<file path="config.mk">
export PLATFORM = asap7
export DESIGN_NAME = byte_strip_nlane_flat
export DESIGN_NICKNAME = d
export VERILOG_FILES = /design/src/rtl/byte_strip_nlane_pkg.sv /design/src/rtl/byte_strip_nlane_if.sv /design/src/rtl/byte_strip_nlane_lane_stage_reg.sv /design/src/rtl/byte_strip_nlane.sv /design/src/flat_wrapper.sv
export SDC_FILE = /design/constraint.sdc
export NUM_CORES = 1
export LEC_CHECK = 0
export ABC_CLOCK_PERIOD_IN_PS = 260
export BUFFER_PORTS_ARGS = -buffer_cell BUFx4_ASAP7_75t_R
export CAP_MARGIN = 5
export CORE_ASPECT_RATIO = 1.2
export CORE_MARGIN = 1
export CORE_UTILIZATION = 29
export CORNER = BC
export DETAILED_ROUTE_END_ITERATION = 16
export GPL_TIMING_DRIVEN = 0
export SLEW_MARGIN = 15
export SYNTH_ARGS = -nofsm -noshare
export SYNTH_HDL_FRONTEND = slang
export SYNTH_HIERARCHICAL = 1
export SYNTH_MINIMUM_KEEP_SIZE = 0
export SYNTH_SLANG_ARGS = --single-unit
</file>
<file path="constraint.sdc">
# times in ps, capacitances in fF
create_clock -name clk2f -period 260 [get_ports clk2f]
set_clock_uncertainty 5 [all_clocks]
set_input_delay 78 -clock clk2f [delete_from_list [all_inputs] [get_ports clk2f]]
set_output_delay 78 -clock clk2f [all_outputs]
set_load 2 [all_outputs]
</file>
<file path="src/rtl/byte_strip_nlane_pkg.sv">
`default_nettype none
// ============================================================================
// Module      : byte_strip_nlane_pkg
// Description : Shared constants, state encoding and helper functions for the
//               N-lane byte striper.
//               Contents:
//                 c_DATA_W / c_LANE_W / c_VALID_BIT - default lane word layout
//                 c_PAD_SYMBOL / c_COM_SYMBOL       - K28.5 comma payload (BC)
//                 state_t                           - fill / emit phase
//                 clog2()                           - lane pointer width
// Revision    : 1.0 - initial release
// ============================================================================
package byte_strip_nlane_pkg;

    // Default lane word layout: {valid, payload}.
    localparam int c_DATA_W    = 8;
    localparam int c_LANE_W    = c_DATA_W + 1;
    localparam int c_VALID_BIT = c_DATA_W;

    // Payload placed on lanes that a flushed partial group left unfilled.
    localparam logic [7:0] c_PAD_SYMBOL = 8'hBC;
    localparam logic [7:0] c_COM_SYMBOL = 8'hBC;

    // ST_EMIT marks the single cycle in which a freshly loaded group is
    // presented. Filling of the next group carries on underneath it.
    typedef enum logic [0:0] {
        ST_FILL = 1'b0,
        ST_EMIT = 1'b1
    } state_t;

    // Ceiling log2 with a floor of 1 so a pointer is never zero bits wide.
    function automatic int clog2(input int n);
        int w;
        w = 1;
        while ((1 << w) < n) begin
            w = w + 1;
        end
        return w;
    endfunction

endpackage
`default_nettype wire

</file>
<file path="src/rtl/byte_strip_nlane_if.sv">
`default_nettype none
// ============================================================================
// Module      : byte_strip_nlane_if
// Description : Bus bundle between the input stage, the striper and the
//               lane serialisers.
//               data_in       - {valid, payload} byte from the input stage
//               lanes_out     - flat bus of NUM_LANES {valid, payload} words
//               group_valid   - one-cycle strobe, lanes_out updated
//               group_partial - the emitted group was a flushed partial one
//               lane_ptr      - next lane to be filled
//               group_count   - number of groups emitted (wrapping)
//               Modports: master = producer/observer side, slave = striper.
// Revision    : 1.0 - initial release
// ============================================================================
interface byte_strip_nlane_if #(
    parameter int DATA_W    = 8,
    parameter int NUM_LANES = 4,
    parameter int CNT_W     = 16
);
    import byte_strip_nlane_pkg::*;

    localparam int c_PTR_W = clog2(NUM_LANES);

    logic [DATA_W:0]                  data_in;
    logic [NUM_LANES*(DATA_W+1)-1:0]  lanes_out;
    logic                             group_valid;
    logic                             group_partial;
    logic [c_PTR_W-1:0]               lane_ptr;
    logic [CNT_W-1:0]                 group_count;

    modport master (
        output data_in,
        input  lanes_out,
        input  group_valid,
        input  group_partial,
        input  lane_ptr,
        input  group_count
    );

    modport slave (
        input  data_in,
        output lanes_out,
        output group_valid,
        output group_partial,
        output lane_ptr,
        output group_count
    );

endinterface
`default_nettype wire

</file>
<file path="src/rtl/byte_strip_nlane_lane_stage_reg.sv">
`default_nettype none
// ============================================================================
// Module      : lane_stage_reg
// Description : One staging slot of the striper.
//               clk2f       - clock
//               reset_L     - synchronous active-low reset
//               i_wr_en     - capture i_din into the slot
//               i_clr       - return the slot to all-invalid (wins over write)
//               i_pad_sel   - present {0, PAD_BYTE} instead of the slot
//               i_din       - {valid, payload} word to store
//               o_emit_word - word this lane contributes to an emit in the
//                             current cycle (includes a same-cycle write)
// Revision    : 1.0 - initial release
// ============================================================================
module lane_stage_reg
    import byte_strip_nlane_pkg::*;
#(
    parameter int                DATA_W   = 8,
    parameter logic [DATA_W-1:0] PAD_BYTE = DATA_W'(c_PAD_SYMBOL)
) (
    input  wire logic              clk2f,
    input  wire logic              reset_L,
    input  wire logic              i_wr_en,
    input  wire logic              i_clr,
    input  wire logic              i_pad_sel,
    input  wire logic [DATA_W:0]   i_din,
    output logic      [DATA_W:0]   o_emit_word
);

    logic [DATA_W:0] r_word;
    logic [DATA_W:0] w_next_word;

    // The byte completing a full group is written in the same cycle the group
    // is captured, so the emit path bypasses the register.
    assign w_next_word = i_wr_en ? i_din : r_word;
    assign o_emit_word = i_pad_sel ? {1'b0, PAD_BYTE} : w_next_word;

    always_ff @(posedge clk2f) begin
        if (!reset_L) begin
            r_word <= '0;
        end else if (i_clr) begin
            r_word <= '0;
        end else if (i_wr_en) begin
            r_word <= i_din;
        end
    end

endmodule
`default_nettype wire

</file>
<file path="src/rtl/byte_strip_nlane.sv">
`default_nettype none
// ============================================================================
// Module      : byte_strip_nlane
// Description : Collects valid bytes from one stream and stripes them
//               round-robin over NUM_LANES lanes. A completed group (or, with
//               FLUSH_ON_IDLE, a partial group closed by an idle byte) is
//               loaded into the output register and flagged by group_valid
//               for one cycle.
//               clk2f   - clock, all logic on its rising edge
//               reset_L - synchronous active-low reset
//               bus     - slave side of byte_strip_nlane_if (data_in,
//                         lanes_out, group_valid, group_partial, lane_ptr,
//                         group_count)
// Revision    : 1.0 - initial release
// ============================================================================
module byte_strip_nlane
    import byte_strip_nlane_pkg::*;
#(
    parameter int                DATA_W        = 8,
    parameter int                NUM_LANES     = 4,
    parameter bit                FLUSH_ON_IDLE = 1'b1,
    parameter logic [DATA_W-1:0] PAD_BYTE      = DATA_W'(c_PAD_SYMBOL),
    parameter int                CNT_W         = 16
) (
    input  wire logic          clk2f,
    input  wire logic          reset_L,
    byte_strip_nlane_if.slave  bus
);

    localparam int                 c_LANE_W    = DATA_W + 1;
    localparam int                 c_VALID_IDX = DATA_W;
    localparam int                 c_PTR_W     = clog2(NUM_LANES);
    localparam logic [c_PTR_W-1:0] c_LAST_LANE = c_PTR_W'(NUM_LANES - 1);

    // ---------------------------------------------------------------------
    // Registered state
    // ---------------------------------------------------------------------
    state_t                          r_state;
    logic [c_PTR_W-1:0]              r_lane_ptr;
    logic [NUM_LANES*c_LANE_W-1:0]   r_lanes_out;
    logic                            r_partial;
    logic [CNT_W-1:0]                r_count;

    // ---------------------------------------------------------------------
    // Combinational control
    // ---------------------------------------------------------------------
    state_t                          w_state_next;
    logic [c_PTR_W-1:0]              w_ptr_next;
    logic                            w_in_valid;
    logic                            w_full_emit;
    logic                            w_flush;
    logic                            w_emit;
    logic [NUM_LANES-1:0]            w_wr_en;
    logic [NUM_LANES-1:0]            w_pad_sel;
    logic [NUM_LANES*c_LANE_W-1:0]   w_emit_flat;

    assign w_in_valid  = bus.data_in[c_VALID_IDX];
    assign w_full_emit = w_in_valid && (r_lane_ptr == c_LAST_LANE);
    // An idle byte only closes a group that has something in it.
    assign w_flush     = !w_in_valid && FLUSH_ON_IDLE && (r_lane_ptr != '0);
    assign w_emit      = w_full_emit || w_flush;

    // ---------------------------------------------------------------------
    // Staging slots
    // ---------------------------------------------------------------------
    for (genvar k = 0; k < NUM_LANES; k++) begin : g_lane
        localparam logic [c_PTR_W-1:0] c_IDX = c_PTR_W'(k);

        assign w_wr_en[k]   = w_in_valid && (r_lane_ptr == c_IDX);
        // Lanes at or beyond the pointer were never filled in this group.
        assign w_pad_sel[k] = w_flush && (c_IDX >= r_lane_ptr);

        lane_stage_reg #(
            .DATA_W   (DATA_W),
            .PAD_BYTE (PAD_BYTE)
        ) u_lane_stage_reg (
            .clk2f       (clk2f),
            .reset_L     (reset_L),
            .i_wr_en     (w_wr_en[k]),
            .i_clr       (w_emit),
            .i_pad_sel   (w_pad_sel[k]),
            .i_din       (bus.data_in),
            .o_emit_word (w_emit_flat[k*c_LANE_W +: c_LANE_W])
        );
    end

    // ---------------------------------------------------------------------
    // Fill / emit control
    // ---------------------------------------------------------------------
    always_comb begin
        w_state_next = ST_FILL;
        w_ptr_next   = r_lane_ptr;
        if (w_emit) begin
            // A byte arriving while the group is shown lands in lane 0, so
            // the emit never stalls filling.
            w_state_next = ST_EMIT;
            w_ptr_next   = '0;
        end else if (w_in_valid) begin
            w_ptr_next   = r_lane_ptr + c_PTR_W'(1);
        end
    end

    always_ff @(posedge clk2f) begin
        if (!reset_L) begin
            r_state     <= ST_FILL;
            r_lane_ptr  <= '0;
            r_lanes_out <= '0;
            r_partial   <= 1'b0;
            r_count     <= '0;
        end else begin
            r_state    <= w_state_next;
            r_lane_ptr <= w_ptr_next;
            r_partial  <= w_flush;
            if (w_emit) begin
                r_lanes_out <= w_emit_flat;
                r_count     <= r_count + CNT_W'(1);
            end
        end
    end

    // ---------------------------------------------------------------------
    // Outputs
    // ---------------------------------------------------------------------
    assign bus.lanes_out     = r_lanes_out;
    assign bus.group_valid   = (r_state == ST_EMIT);
    assign bus.group_partial = r_partial;
    assign bus.lane_ptr      = r_lane_ptr;
    assign bus.group_count   = r_count;

endmodule
`default_nettype wire
</file>
<file path="src/flat_wrapper.sv">
// flat-port wrapper written by rule: the top's interface ports become plain ports
module byte_strip_nlane_flat import byte_strip_nlane_pkg::*;
#(
    parameter int                DATA_W        = 8,
    parameter int                NUM_LANES     = 4,
    parameter bit                FLUSH_ON_IDLE = 1'b1,
    parameter logic [DATA_W-1:0] PAD_BYTE      = DATA_W'(c_PAD_SYMBOL),
    parameter int                CNT_W         = 16
)
  (clk2f, reset_L, bus_data_in, bus_lanes_out, bus_group_valid, bus_group_partial, bus_lane_ptr, bus_group_count);
  byte_strip_nlane_if #(.DATA_W(DATA_W), .NUM_LANES(NUM_LANES), .CNT_W(CNT_W)) bus_i ();
  input  wire logic clk2f;
  input  wire logic reset_L;
  input wire logic [$bits(bus_i.data_in)-1:0] bus_data_in;
  output wire logic [$bits(bus_i.lanes_out)-1:0] bus_lanes_out;
  output wire logic [$bits(bus_i.group_valid)-1:0] bus_group_valid;
  output wire logic [$bits(bus_i.group_partial)-1:0] bus_group_partial;
  output wire logic [$bits(bus_i.lane_ptr)-1:0] bus_lane_ptr;
  output wire logic [$bits(bus_i.group_count)-1:0] bus_group_count;
  assign bus_i.data_in = bus_data_in;
  assign bus_lanes_out = bus_i.lanes_out;
  assign bus_group_valid = bus_i.group_valid;
  assign bus_group_partial = bus_i.group_partial;
  assign bus_lane_ptr = bus_i.lane_ptr;
  assign bus_group_count = bus_i.group_count;
  byte_strip_nlane #(.DATA_W(DATA_W), .NUM_LANES(NUM_LANES), .FLUSH_ON_IDLE(FLUSH_ON_IDLE), .PAD_BYTE(PAD_BYTE), .CNT_W(CNT_W)) u_core (.clk2f(clk2f), .reset_L(reset_L), .bus(bus_i));
endmodule
</file>
==> metrics.md, run 1 <==
| Metric | Value |
|---|---|
| Root Buffer | BUFx4 |
| Most used DFF post-synth | DFFHQNx1 |
| Synth cell count leaders | 92 x DFFHQNx1, 78 x OA211x2, 66 x INVx1 |
| Period utilization | 0.881 |
| Critical path buffer and inverter count | 2 |
| Layout Nets | 555 |
| Adder-cell area share of the yosys netlist | 0.00216 |
| Top cell type's share of synthesized area | 0.441 |
| Ports | between 60 and 70 |
| Total die area | ~270 µm² |
| Port bufs | between 60 and 70 |
| Critical path arrival | 146 ps |
| YS warnings | 37 |
| Simple-gate share of the synthesized area | 0.251 |
| Crit Path Max Fanout | 6 |
| GR Util M3 | 0.118 |
| Fraction of layout cells with a size suffix above 1 | 0.524 |
| Syn Inst Count | roughly 460 |
| CTS max path bufs | 2 |
| Post-synthesis instance area | between 60 and 70 µm² |
| Drt via density | 6.30 |
| Gpl congestion | between 0.5 and 0.6 |
| Cells on worst reg2reg path | 6 |
| Via count | 4185 |
| # diodes | 0 |
| Grt M2 use | 0.129 |
| Post-CTS Setup Inserts | 0 |
| CP Launch Type | flip-flop |
| Remaining antenna violation count | 0 |
| Global-route wire length before repair | 2020 µm |
| Hold Path Class | flip-flop to flip-flop |
| Avg WL per Cell | around 1.9 µm |
| Sequential-to-total area share from yosys stat | 0.441 |
| Reg area | 26.8 µm² |
| CORE AREA | about 210 µm² |
| Area Growth Syn to Fin | 19.8% |
| Setup slack after layout | ~31 ps |
| WL M2 | between 500 and 600 µm |
| Crit path required time | between 150 and 200 ps |
| Max-slew violation count | 0 |
| Tmin final | between 200 and 250 ps |
| DR WL M4 | 72 µm |
| Area contributors post-synth | DFFHQNx1 44%, OA211x2 15%, NOR2x1 5.5% |
| Pleak | 52.6 nW |
| Initial Util | 0.295 |
| Row count | 58 |
| Clk Latency, worst-skew pair | 48 ps |
| # Max-Cap Violations | 0 |
| Syn Area/Cell | 0.132 µm² |
| Async SR Flop Fraction | 0 |
| GRT Overall Usage | 0.0586 |
| DRC errors left | 0 |
| GRT busiest layer | M2 |
| Quantity of gates resized following cts | 0 |
| Grt M4 use | 0.0161 |
| Die width | approximately 15 µm |
| Total gr overflow | 0 |
| Fillers | slightly below 1000 |
| Worst hold path depth | 2 |
| Critical path's slowest cell | DFFHQNx1 |
| Status | finished clean |
| CTS sink count | around 90 |
| Num CTS Buffers | 9 |
| PnR Total Power | 1.06 mW |
| Final WL | between 1000 and 1500 µm |
| Wire length on M3 | around 640 µm |
| Number of global-route vias before repair | between 4000 and 5000 |
| PwrDens | roughly 15000 mW/mm² |
| Worst path max stage delay | 54 ps |
| Slew headroom | 0.830 |
| Dpl hpwl | approximately 930 µm |
| Leading area contributor after synthesis | DFFHQNx1 |
| Largest delay share family, worst path | flip-flops |
| Critical Path End Type | output pin |
| 1st-pass router iterations | 5 |
| Die Span Y | between 15 and 20 µm |
| CTS H-tree depth | 3 |
| Most common cell in the netlist | DFFHQNx1 |
| Fin. Hold Viols | 0 |
| WP depth | 2 |
| CTS tree | built |
| Setup CP Type | flip-flop to output pin |
| Slew @ Worst Pin | between 50 and 60 ps |
| FMAX | between 4000 and 5000 MHz |
| Crit-path cells | INVx1 -> BUFx4 |
| Post-synthesis compound-gate area fraction | 0.193 |
| Setup-failing EPs final | 0 |
| # hold bufs at CTS | 0 |
| Pin count of the biggest net entering global routing | 39 |
| Post-Layout Inst Area | about 73 µm² |
| Initial drt markers | ~160 |
| Largest family of logic cells by synthesized area | simple AND/OR/NAND/NOR gates |
| Area after DPL | 71.2 µm² |
| Fraction of synthesized cell area in xor and xnor cells | 0.00791 |
| Clock-pin slew on the worst setup and hold paths | between 15 and 20 ps |
| Highest ir drop seen on vdd | slightly above 3 mV |
| Post-synthesis cell type count | 25 |
| Area of the multi-input gates | between 20 and 30 µm² |
| Setup WS pre-CTS | -16.5 ps |
| Unrepaired setup endpoints after global routing | no |
| Synth Register Bits | 92 |
==> worst register-to-register path: cells and delay by family (launching register included) <==
family / cells / stage delay [ps]
AO/OA/AOI/OAI: 1 / 37
adder cells (fa/ha/maj): 1 / 33
buffers and inverters: 4 / 86
flip-flops: 1 / 54
==> flip-flops by register name (all words and copies together), names as in the netlist <==
register / cells
u_core/g_lane.u_lane_stage_reg/r_word: 36
u_core/bus.group_partial: 1
u_core/bus.group_count: 16
u_core/bus.lanes_out: 36
u_core/bus.lane_ptr: 2
u_core/bus.group_valid: 1
==> cells by family after synthesis <==
logic type      count (synthesis)
flops                          92
xor+xnor                        3
compound gates                103
fa+ha+maj                       1
other cells                     1
buf+inv                        92
simple gates                  170
==> power breakdown <==
part           internal (mW)  leakage [nW]  total, mW  switching, mW
combinational         0.0900          36.2      0.166         0.0762
clock                  0.150          1.30      0.325          0.175
sequential             0.560          15.1      0.567        0.00735
==> cell type report <==
type / instances / area share
repair buffers: 66 / 0.0924
clock buffers: 15 / 0.0232
well taps: 116 / 0.0464
inverters: 66 / 0.0396
multi-input cells: 277 / 0.379
flip-flops and latches: 92 / 0.368
plain buffers: 26 / 0.0474
tie cells: 6 / 0.00360
==> through the flow <==
step / hold WS, ps / cells / util / TNS (ps)
floorplan: 41.0 / 467 / - / 0
global placement: 42.4 / 649 / 0.345 / -492
detailed placement: 42.4 / 649 / 0.345 / -521
CTS: 42.6 / 664 / 0.353 / 0
global route: 44.9 / 664 / 0.353 / 0
finish: 42.4 / 664 / 0.353 / 0
==> placed cells by master (no fill, tap or decap), types with 8 or more instances in the layout <==
cell type | netlist | routed
BUFx4 | 0 | 75
OA21x2 | 17 | 17
INVx1 | 66 | 66
BUFx6f | 8 | 8
OR2x2 | 37 | 37
NOR2x1 | 38 | 38
OA211x2 | 78 | 78
BUFx2 | 11 | 12
DFFHQNx1 | 92 | 92
AND2x2 | 36 | 36
OR3x1 | 25 | 25
AND3x1 | 12 | 12
==> metal layers <==
metal | vias to the layer above | part of all wire
M7 | - | 0
M6 | 0 | 0
M5 | 0 | 0.037
M4 | 54 | 0.056
M3 | 187 | 0.50
M2 | 2252 | 0.41
M1 | 1692 | -
==> final timing paths <==
kind,startpoint,end,slack (ps)
setup / recovery,u_core/bus.lane_ptr[1],bus_lane_ptr[1],31
hold reg to reg,u_core/bus.group_count[15],u_core/bus.group_count[15],42
setup reg to reg,u_core/bus.lane_ptr[1],u_core/g_lane[2].u_lane_stage_reg/r_word[2],45
hold / removal,u_core/bus.group_count[15],u_core/bus.group_count[15],42
(Power assumes the default switching activity.)
==> run 2, diff against run 1 <==
--- a/config.mk
+++ b/config.mk
@@ -10,10 +10,11 @@
 export CAP_MARGIN = 5
 export CORE_ASPECT_RATIO = 1.2
 export CORE_MARGIN = 1
-export CORE_UTILIZATION = 29
+export CORE_UTILIZATION = 58
 export CORNER = BC
 export DETAILED_ROUTE_END_ITERATION = 16
 export GPL_TIMING_DRIVEN = 0
+export PLACE_DENSITY = 0.82
 export SLEW_MARGIN = 15
 export SYNTH_ARGS = -nofsm -noshare
 export SYNTH_HDL_FRONTEND = slang
==> run 2 against run 1 <==
Net effect:
- core utilization is 35 points higher
- clock power is 1% lower
- non-clock buffer count stayed put
- die area is 45% lower
- power is 0.52% lower
- largest power group unchanged
==> metrics.md, run 2 (synthesis results as in run 1) <==
| Metric | Value |
|---|---|
| Setup-failing EPs final | 0 |
| Crit-path cells | INVx1 -> BUFx4 |
| Crit Path Max Fanout | 6 |
| Avg WL per Cell | ~1.8 µm |
| Sequential Power Share | 0.539 |
| Critical path arrival | approximately 150 ps |
| Unrepaired setup endpoints after global routing | no |
| RR Startpoint | u_core/bus.lane_ptr[1] |
| Internal | roughly 800 µW |
| Combinational share of power | 0.156 |
| PnR Total Power | around 1.1 mW |
| # Max-Cap Violations | 0 |
| Worst path max stage delay | 53 ps |
| Period utilization | 0.881 |
| DRC errors left | 0 |
| CTS max path bufs | 2 |
| Number of global-route vias before repair | between 3000 and 4000 |
| Sw frac | 0.239 |
| Clk Latency, worst-skew pair | 48 ps |
| Ports | between 60 and 70 |
| Final WL | 1120 µm |
| Global-route wire length before repair | 1790 µm |
| Post-CTS Setup Inserts | 0 |
| GRT Overall Usage | 0.0935 |
| Layout Nets | around 560 |
| Status | finished clean |
| Total gr overflow | 0 |
| CTS H-tree depth | 3 |
| Total die area | roughly 150 µm² |
| Setup CP Type | flip-flop to output pin |
| Highest ir drop seen on vdd | roughly 5.3 mV |
| PwrDens | around 15000 mW/mm² |
| Fraction of layout cells with a size suffix above 1 | 0.525 |
| Crit path to | bus_lane_ptr[1] |
| Row count | about 40 |
| Crit path launch | u_core/bus.lane_ptr[1] |
| Slew @ Worst Pin | around 58 ps |
| Port bufs | between 60 and 70 |
| CP Launch Type | flip-flop |
| WP depth | 2 |
| Gpl congestion | ~0.56 |
| Pleak | around 53 nW |
| Area Growth Syn to Fin | 18.2% |
| Root Buffer | BUFx4 |
| Fin. Hold Viols | 0 |
| Die Span Y | between 10 and 15 µm |
| Num CTS Buffers | 9 |
| Pin count of the biggest net entering global routing | 39 |
| CTS tree | built |
| # hold bufs at CTS | 0 |
| CORE AREA | ~100 µm² |
| Tmin final | roughly 230 ps |
| Drt via density | between 6 and 7 |
| Critical Path End Type | output pin |
| Initial drt markers | between 100 and 150 |
| Critical path buffer and inverter count | 2 |
| NetSw | 252 µW |
| CTS sink count | 92 |
| Clock power share | 0.305 |
| Remaining antenna violation count | 0 |
| Critical path's slowest cell | DFFHQNx1 |
| Crit path required time | between 150 and 200 ps |
| Reg2reg setup slack | approximately 48 ps |
| Critical R2R Capture | u_core/g_lane[3].u_lane_stage_reg/r_word[6] |
| 1st-pass router iterations | 4 |
| Largest delay share family, worst path | flip-flops |
| # diodes | 0 |
| Core Util, Final | 0.700 |
| Fillers | about 540 |
| Cells on worst reg2reg path | 6 |
| Dpl hpwl | about 800 µm |
| Most common cell after layout, fill and taps aside | DFFHQNx1 |
| Clock-pin slew on the worst setup and hold paths | approximately 19 ps |
| Via count | around 4200 |
| FMAX | 4360 MHz |
| Die width | 11.4 µm |
| Hold Path Class | flip-flop to flip-flop |
| Slew headroom | 0.819 |
| Quantity of gates resized following cts | 0 |
| Highest-count cells in the layout ignoring fill and taps | 92 x DFFHQNx1, 78 x OA211x2, 75 x BUFx4, 66 x INVx1, 38 x NOR2x1 |
| Initial Util | 0.592 |
| Max-slew violation count | 0 |
## run 2: area by class of cell
class                   count  area [µm²]  area share
clock buffers              16        1.72      0.0239
well taps                  82        2.39      0.0332
multi-input cells         277        27.6       0.384
plain buffers              26        3.46      0.0480
flip-flops and latches     92        26.8       0.373
inverters                  66        2.89      0.0401
repair buffers             66        6.74      0.0937
tie cells                   6       0.262     0.00365
## run 2: how the worst min path moves through the flow
| stage | start | end | slack, ps | depth (start not counted) |
|---|---|---|---|---|
| 6_report | u_core/bus.group_count[15] | u_core/bus.group_count[15] | 44 | 2 |
| 4_1_cts | u_core/bus.group_count[15] | u_core/bus.group_count[15] | 43 | 2 |
| 3_5_place_dp | u_core/bus.group_count[15] | u_core/bus.group_count[15] | 43 | 2 |
| 3_3_place_gp | u_core/bus.group_count[15] | u_core/bus.group_count[15] | 42 | 2 |
| 2_1_floorplan | u_core/bus.group_count[15] | u_core/bus.group_count[15] | 41 | 2 |
| 5_1_grt | u_core/bus.group_count[15] | u_core/bus.group_count[15] | 45 | 2 |
## run 2: layer usage
metal,wire length [µm],vias up,global-route usage
M6,0,0,0
M2,431,2207,0.208
M7,0,-,0
M1,-,1693,-
M3,556,206,0.184
M5,48,0,0.0428
M4,81,54,0.0248
## run 2: stage by stage
step	setup TNS (ps)	hold WS, ps	setup WS [ps]	area [µm²]	cells
after detailed placement	-411	43.2	-12.7	70.2	615
after CTS	0	43.4	30.4	71.9	631
final	0	43.7	30.9	71.9	631
after global placement	-397	42.0	-12.2	70.2	615
after global routing	0	44.6	24.3	71.9	631
after floorplan	0	41.0	34.8	61.1	467
## run 2: power groups by stage
stage          clock (mW)  combinational, mW  sequential (mW)
6_report            0.321              0.165            0.568
5_1_grt             0.340              0.172            0.568
2_1_floorplan           0              0.115            0.588
3_3_place_gp            0              0.163            0.588
4_1_cts             0.325              0.165            0.568
3_5_place_dp            0              0.164            0.588
## run 2: tightest hold or removal path, stage by stage, from the launching register on
cell	delay, ps
DFFHQNx1	43
OAI21x1	7
AND3x2	12
==> run 3, diff against run 2 <==
--- a/config.mk
+++ b/config.mk
@@ -5,6 +5,7 @@
 export SDC_FILE = /design/constraint.sdc
 export NUM_CORES = 1
 export LEC_CHECK = 0
+export ABC_AREA = 1
 export ABC_CLOCK_PERIOD_IN_PS = 260
 export BUFFER_PORTS_ARGS = -buffer_cell BUFx4_ASAP7_75t_R
 export CAP_MARGIN = 5
@@ -14,7 +15,7 @@
 export CORNER = BC
 export DETAILED_ROUTE_END_ITERATION = 16
 export GPL_TIMING_DRIVEN = 0
-export PLACE_DENSITY = 0.82
+export PLACE_DENSITY = 0.81
 export SLEW_MARGIN = 15
 export SYNTH_ARGS = -nofsm -noshare
 export SYNTH_HDL_FRONTEND = slang
==> run 3 against run 2 <==
Net effect:
- die area rose by 11%
- cell area grew 12%
- sequential power shrank 3%
- first-iteration DRC count fell by 44%
- power is 4.7% higher
- final cell count is 12% higher
- hold slack lost 5.5 ps
- synthesized cell count grew 17%
- synthesized area up 13%
==> metrics.md, run 3 <==
| Metric | Value |
|---|---|
| Avg WL per Cell | 1.65 µm |
| Remaining antenna violation count | 0 |
| Setup WS pre-CTS | 9.43 ps |
| Layout Nets | ~630 |
| Dpl hpwl | 896 µm |
| Simple-gate share of the synthesized area | 0.242 |
| Post-route setup TNS | 0 ps |
| Unrepaired setup endpoints after global routing | no |
| RR Startpoint | u_core/bus.lane_ptr[1] |
| Synth Register Bits | 92 |
| Crit path required time | around 180 ps |
| Hold EP | u_core/bus.group_count[9] |
| Port bufs | 66 |
| Post-synthesis cell type count | 25 |
| Leading area contributor after synthesis | DFFHQNx1 |
| Post-Syn Nets | about 550 |
| Syn Inst Count | 540 |
| CORE AREA | 115 µm² |
| Most common cell in the netlist | INVx1 |
| Worst hold start | u_core/bus.group_count[9] |
| Sequential-to-total area share from yosys stat | 0.389 |
| Top cell type's share of synthesized area | 0.389 |
| Clock-pin slew on the worst setup and hold paths | 21 ps |
| Total gr overflow | 0 |
| Crit path launch | u_core/bus.group_count[7] |
| Die Span Y | about 14 µm |
| PwrDens | 13700 mW/mm² |
| Fin. Hold Viols | 0 |
| Ports | 67 |
| Tmin final | between 200 and 250 ps |
| Crit Path Max Fanout | 4 |
| Clk Latency, worst-skew pair | 48 ps |
| Critical path's slowest cell | DFFHQNx1 |
| Largest family of logic cells by synthesized area | simple AND/OR/NAND/NOR gates |
| Area of the multi-input gates | around 33 µm² |
| Crit-path cells | INVx1 -> BUFx4 |
| Post-synthesis compound-gate area fraction | 0.231 |
| DR WL M4 | around 74 µm |
| # Max-Cap Violations | 0 |
| Root Buffer | BUFx4 |
| Global-route wire length before repair | 1950 µm |
| Largest delay share family, worst path | flip-flops |
| Final WL | around 1200 µm |
| Worst path max stage delay | about 46 ps |
| CTS max path bufs | 2 |
| 1st-pass router iterations | 2 |
| CTS sink count | 92 |
| Cells on worst reg2reg path | 6 |
| Highest Signal Layer | M5 |
| Most used DFF post-synth | DFFHQNx1 |
| Highest ir drop seen on vdd | ~6.2 mV |
| CTS tree | built |
| Setup CP Type | flip-flop to output pin |
| Slew headroom | 0.844 |
| CTS H-tree depth | 3 |
| Area Growth Syn to Fin | 16.8% |
| Row count | 43 |
| Initial drt markers | 62 |
| Pleak | 53.8 nW |
| Critical R2R Capture | u_core/bus.lanes_out[9] |
| YS warnings | 37 |
| Post-synthesis instance area | between 60 and 70 µm² |
| Syn Area/Cell | between 0.1 and 0.15 µm² |
| Status | finished clean |
| Wire length on M3 | between 600 and 700 µm |
| # diodes | 0 |
| Initial Util | 0.601 |
| GRT Overall Usage | 0.0913 |
| WL M2 | between 400 and 500 µm |
| Adder-cell area share of the yosys netlist | 0 |
| Num CTS Buffers | 9 |
| PnR Total Power | about 1.1 mW |
| Fraction of synthesized cell area in xor and xnor cells | 0 |
| # hold bufs at CTS | 0 |
| Hold Path Class | flip-flop to flip-flop |
| Worst hold path depth | 1 |
| Critical path arrival | about 140 ps |
| Fillers | 577 |
| Reg area | 26.8 µm² |
| Reg2reg setup slack | roughly 67 ps |
| Drt via density | slightly above 6 |
| Number of global-route vias before repair | roughly 4400 |
| Critical Path End Type | output pin |
| Synth cell count leaders | 101 x INVx1, 92 x DFFHQNx1, 86 x NAND2x1 |
| Slew @ Worst Pin | 50.0 ps |
| Max-slew violation count | 0 |
| FMAX | between 4000 and 5000 MHz |
| Fraction of layout cells with a size suffix above 1 | 0.286 |
| Gpl congestion | about 0.53 |
| Critical path buffer and inverter count | 2 |
| CP Launch Type | flip-flop |
| Post-CTS Setup Inserts | 0 |
| Total die area | between 150 and 200 µm² |
| Setup-failing EPs final | 0 |
| Via count | ~4400 |
| Area contributors post-synth | DFFHQNx1 39%, NAND2x1 11%, AOI21x1 9.3% |
| Core Util, Final | 0.702 |
| Pin count of the biggest net entering global routing | 15 |
| Die width | roughly 12 µm |
| Setup slack after layout | a little under 40 ps |
| Async SR Flop Fraction | 0 |
| Highest-count cells in the layout ignoring fill and taps | 101 x INVx1, 92 x DFFHQNx1, 86 x NAND2x1, 75 x BUFx4, 61 x NOR2x1 |
| Most common cell after layout, fill and taps aside | INVx1 |
| Period utilization | 0.849 |
| Quantity of gates resized following cts | 0 |
| DRC errors left | 0 |
run 3: cell types whose count changed in the layout (fill, tap and decap cells not counted), moves of 21 or more:
cell     previous run  this run
INVx1              66       101
OR3x1              25         0
OAI21x1             7        28
NOR2x1             38        61
OR2x2              37         0
OA211x2            78         0
AO22x2              0        30
NAND2x1             7        86
AOI21x1             0        55
AND2x2             36         6
run 3: cell type report:
cell class,instances,area share
plain buffers,27,0.0493
clock buffers,15,0.0279
repair buffers,66,0.0837
well taps,86,0.0312
flip-flops and latches,92,0.333
clock inverters,1,0.000906
multi-input cells,309,0.405
inverters,111,0.0679
tie cells,1,0.000543
run 3: kinds of logic after synthesis:
logic type / count (synthesis)
AO/OA/AOI/OAI: 129
AND/OR/NAND/NOR: 180
other: 1
buffers and inverters: 138
flip-flops: 92
run 3: worst max-delay path by stage:
| stage | to | slack (ps) | depth (start not counted) |
|---|---|---|---|
| global route | bus_group_count[7] | 35 | 2 |
| detailed placement | u_core/bus.lanes_out[20] | 9 | 6 |
| finish | bus_group_count[7] | 39 | 2 |
| floorplan | u_core/bus.group_count[8] | 61 | 8 |
| CTS | bus_group_count[7] | 38 | 2 |
| global placement | u_core/bus.lanes_out[25] | 10 | 6 |
run 3: per-stage QoR:
step,instances,instance area (µm²),hold WS (ps)
finish,708,80.5,38.2
global placement,692,78.2,38.1
CTS,708,80.5,38.6
floorplan,540,68.9,36.5
detailed placement,692,78.2,38.0
global route,708,80.5,39.7
run 3: power by group:
part	internal [mW]	leakage, nW	total, mW	switching [mW]
Combinational	0.0561	36.7	0.145	0.0887
Clock	0.227	2.01	0.408	0.181
Sequential	0.546	15.1	0.550	0.00373
run 3: layer usage:
metal,global-route usage,vias up
M7,0,-
M6,0,0
M5,0.0290,0
M4,0.0282,46
M3,0.191,152
M2,0.195,2348
M1,-,1816
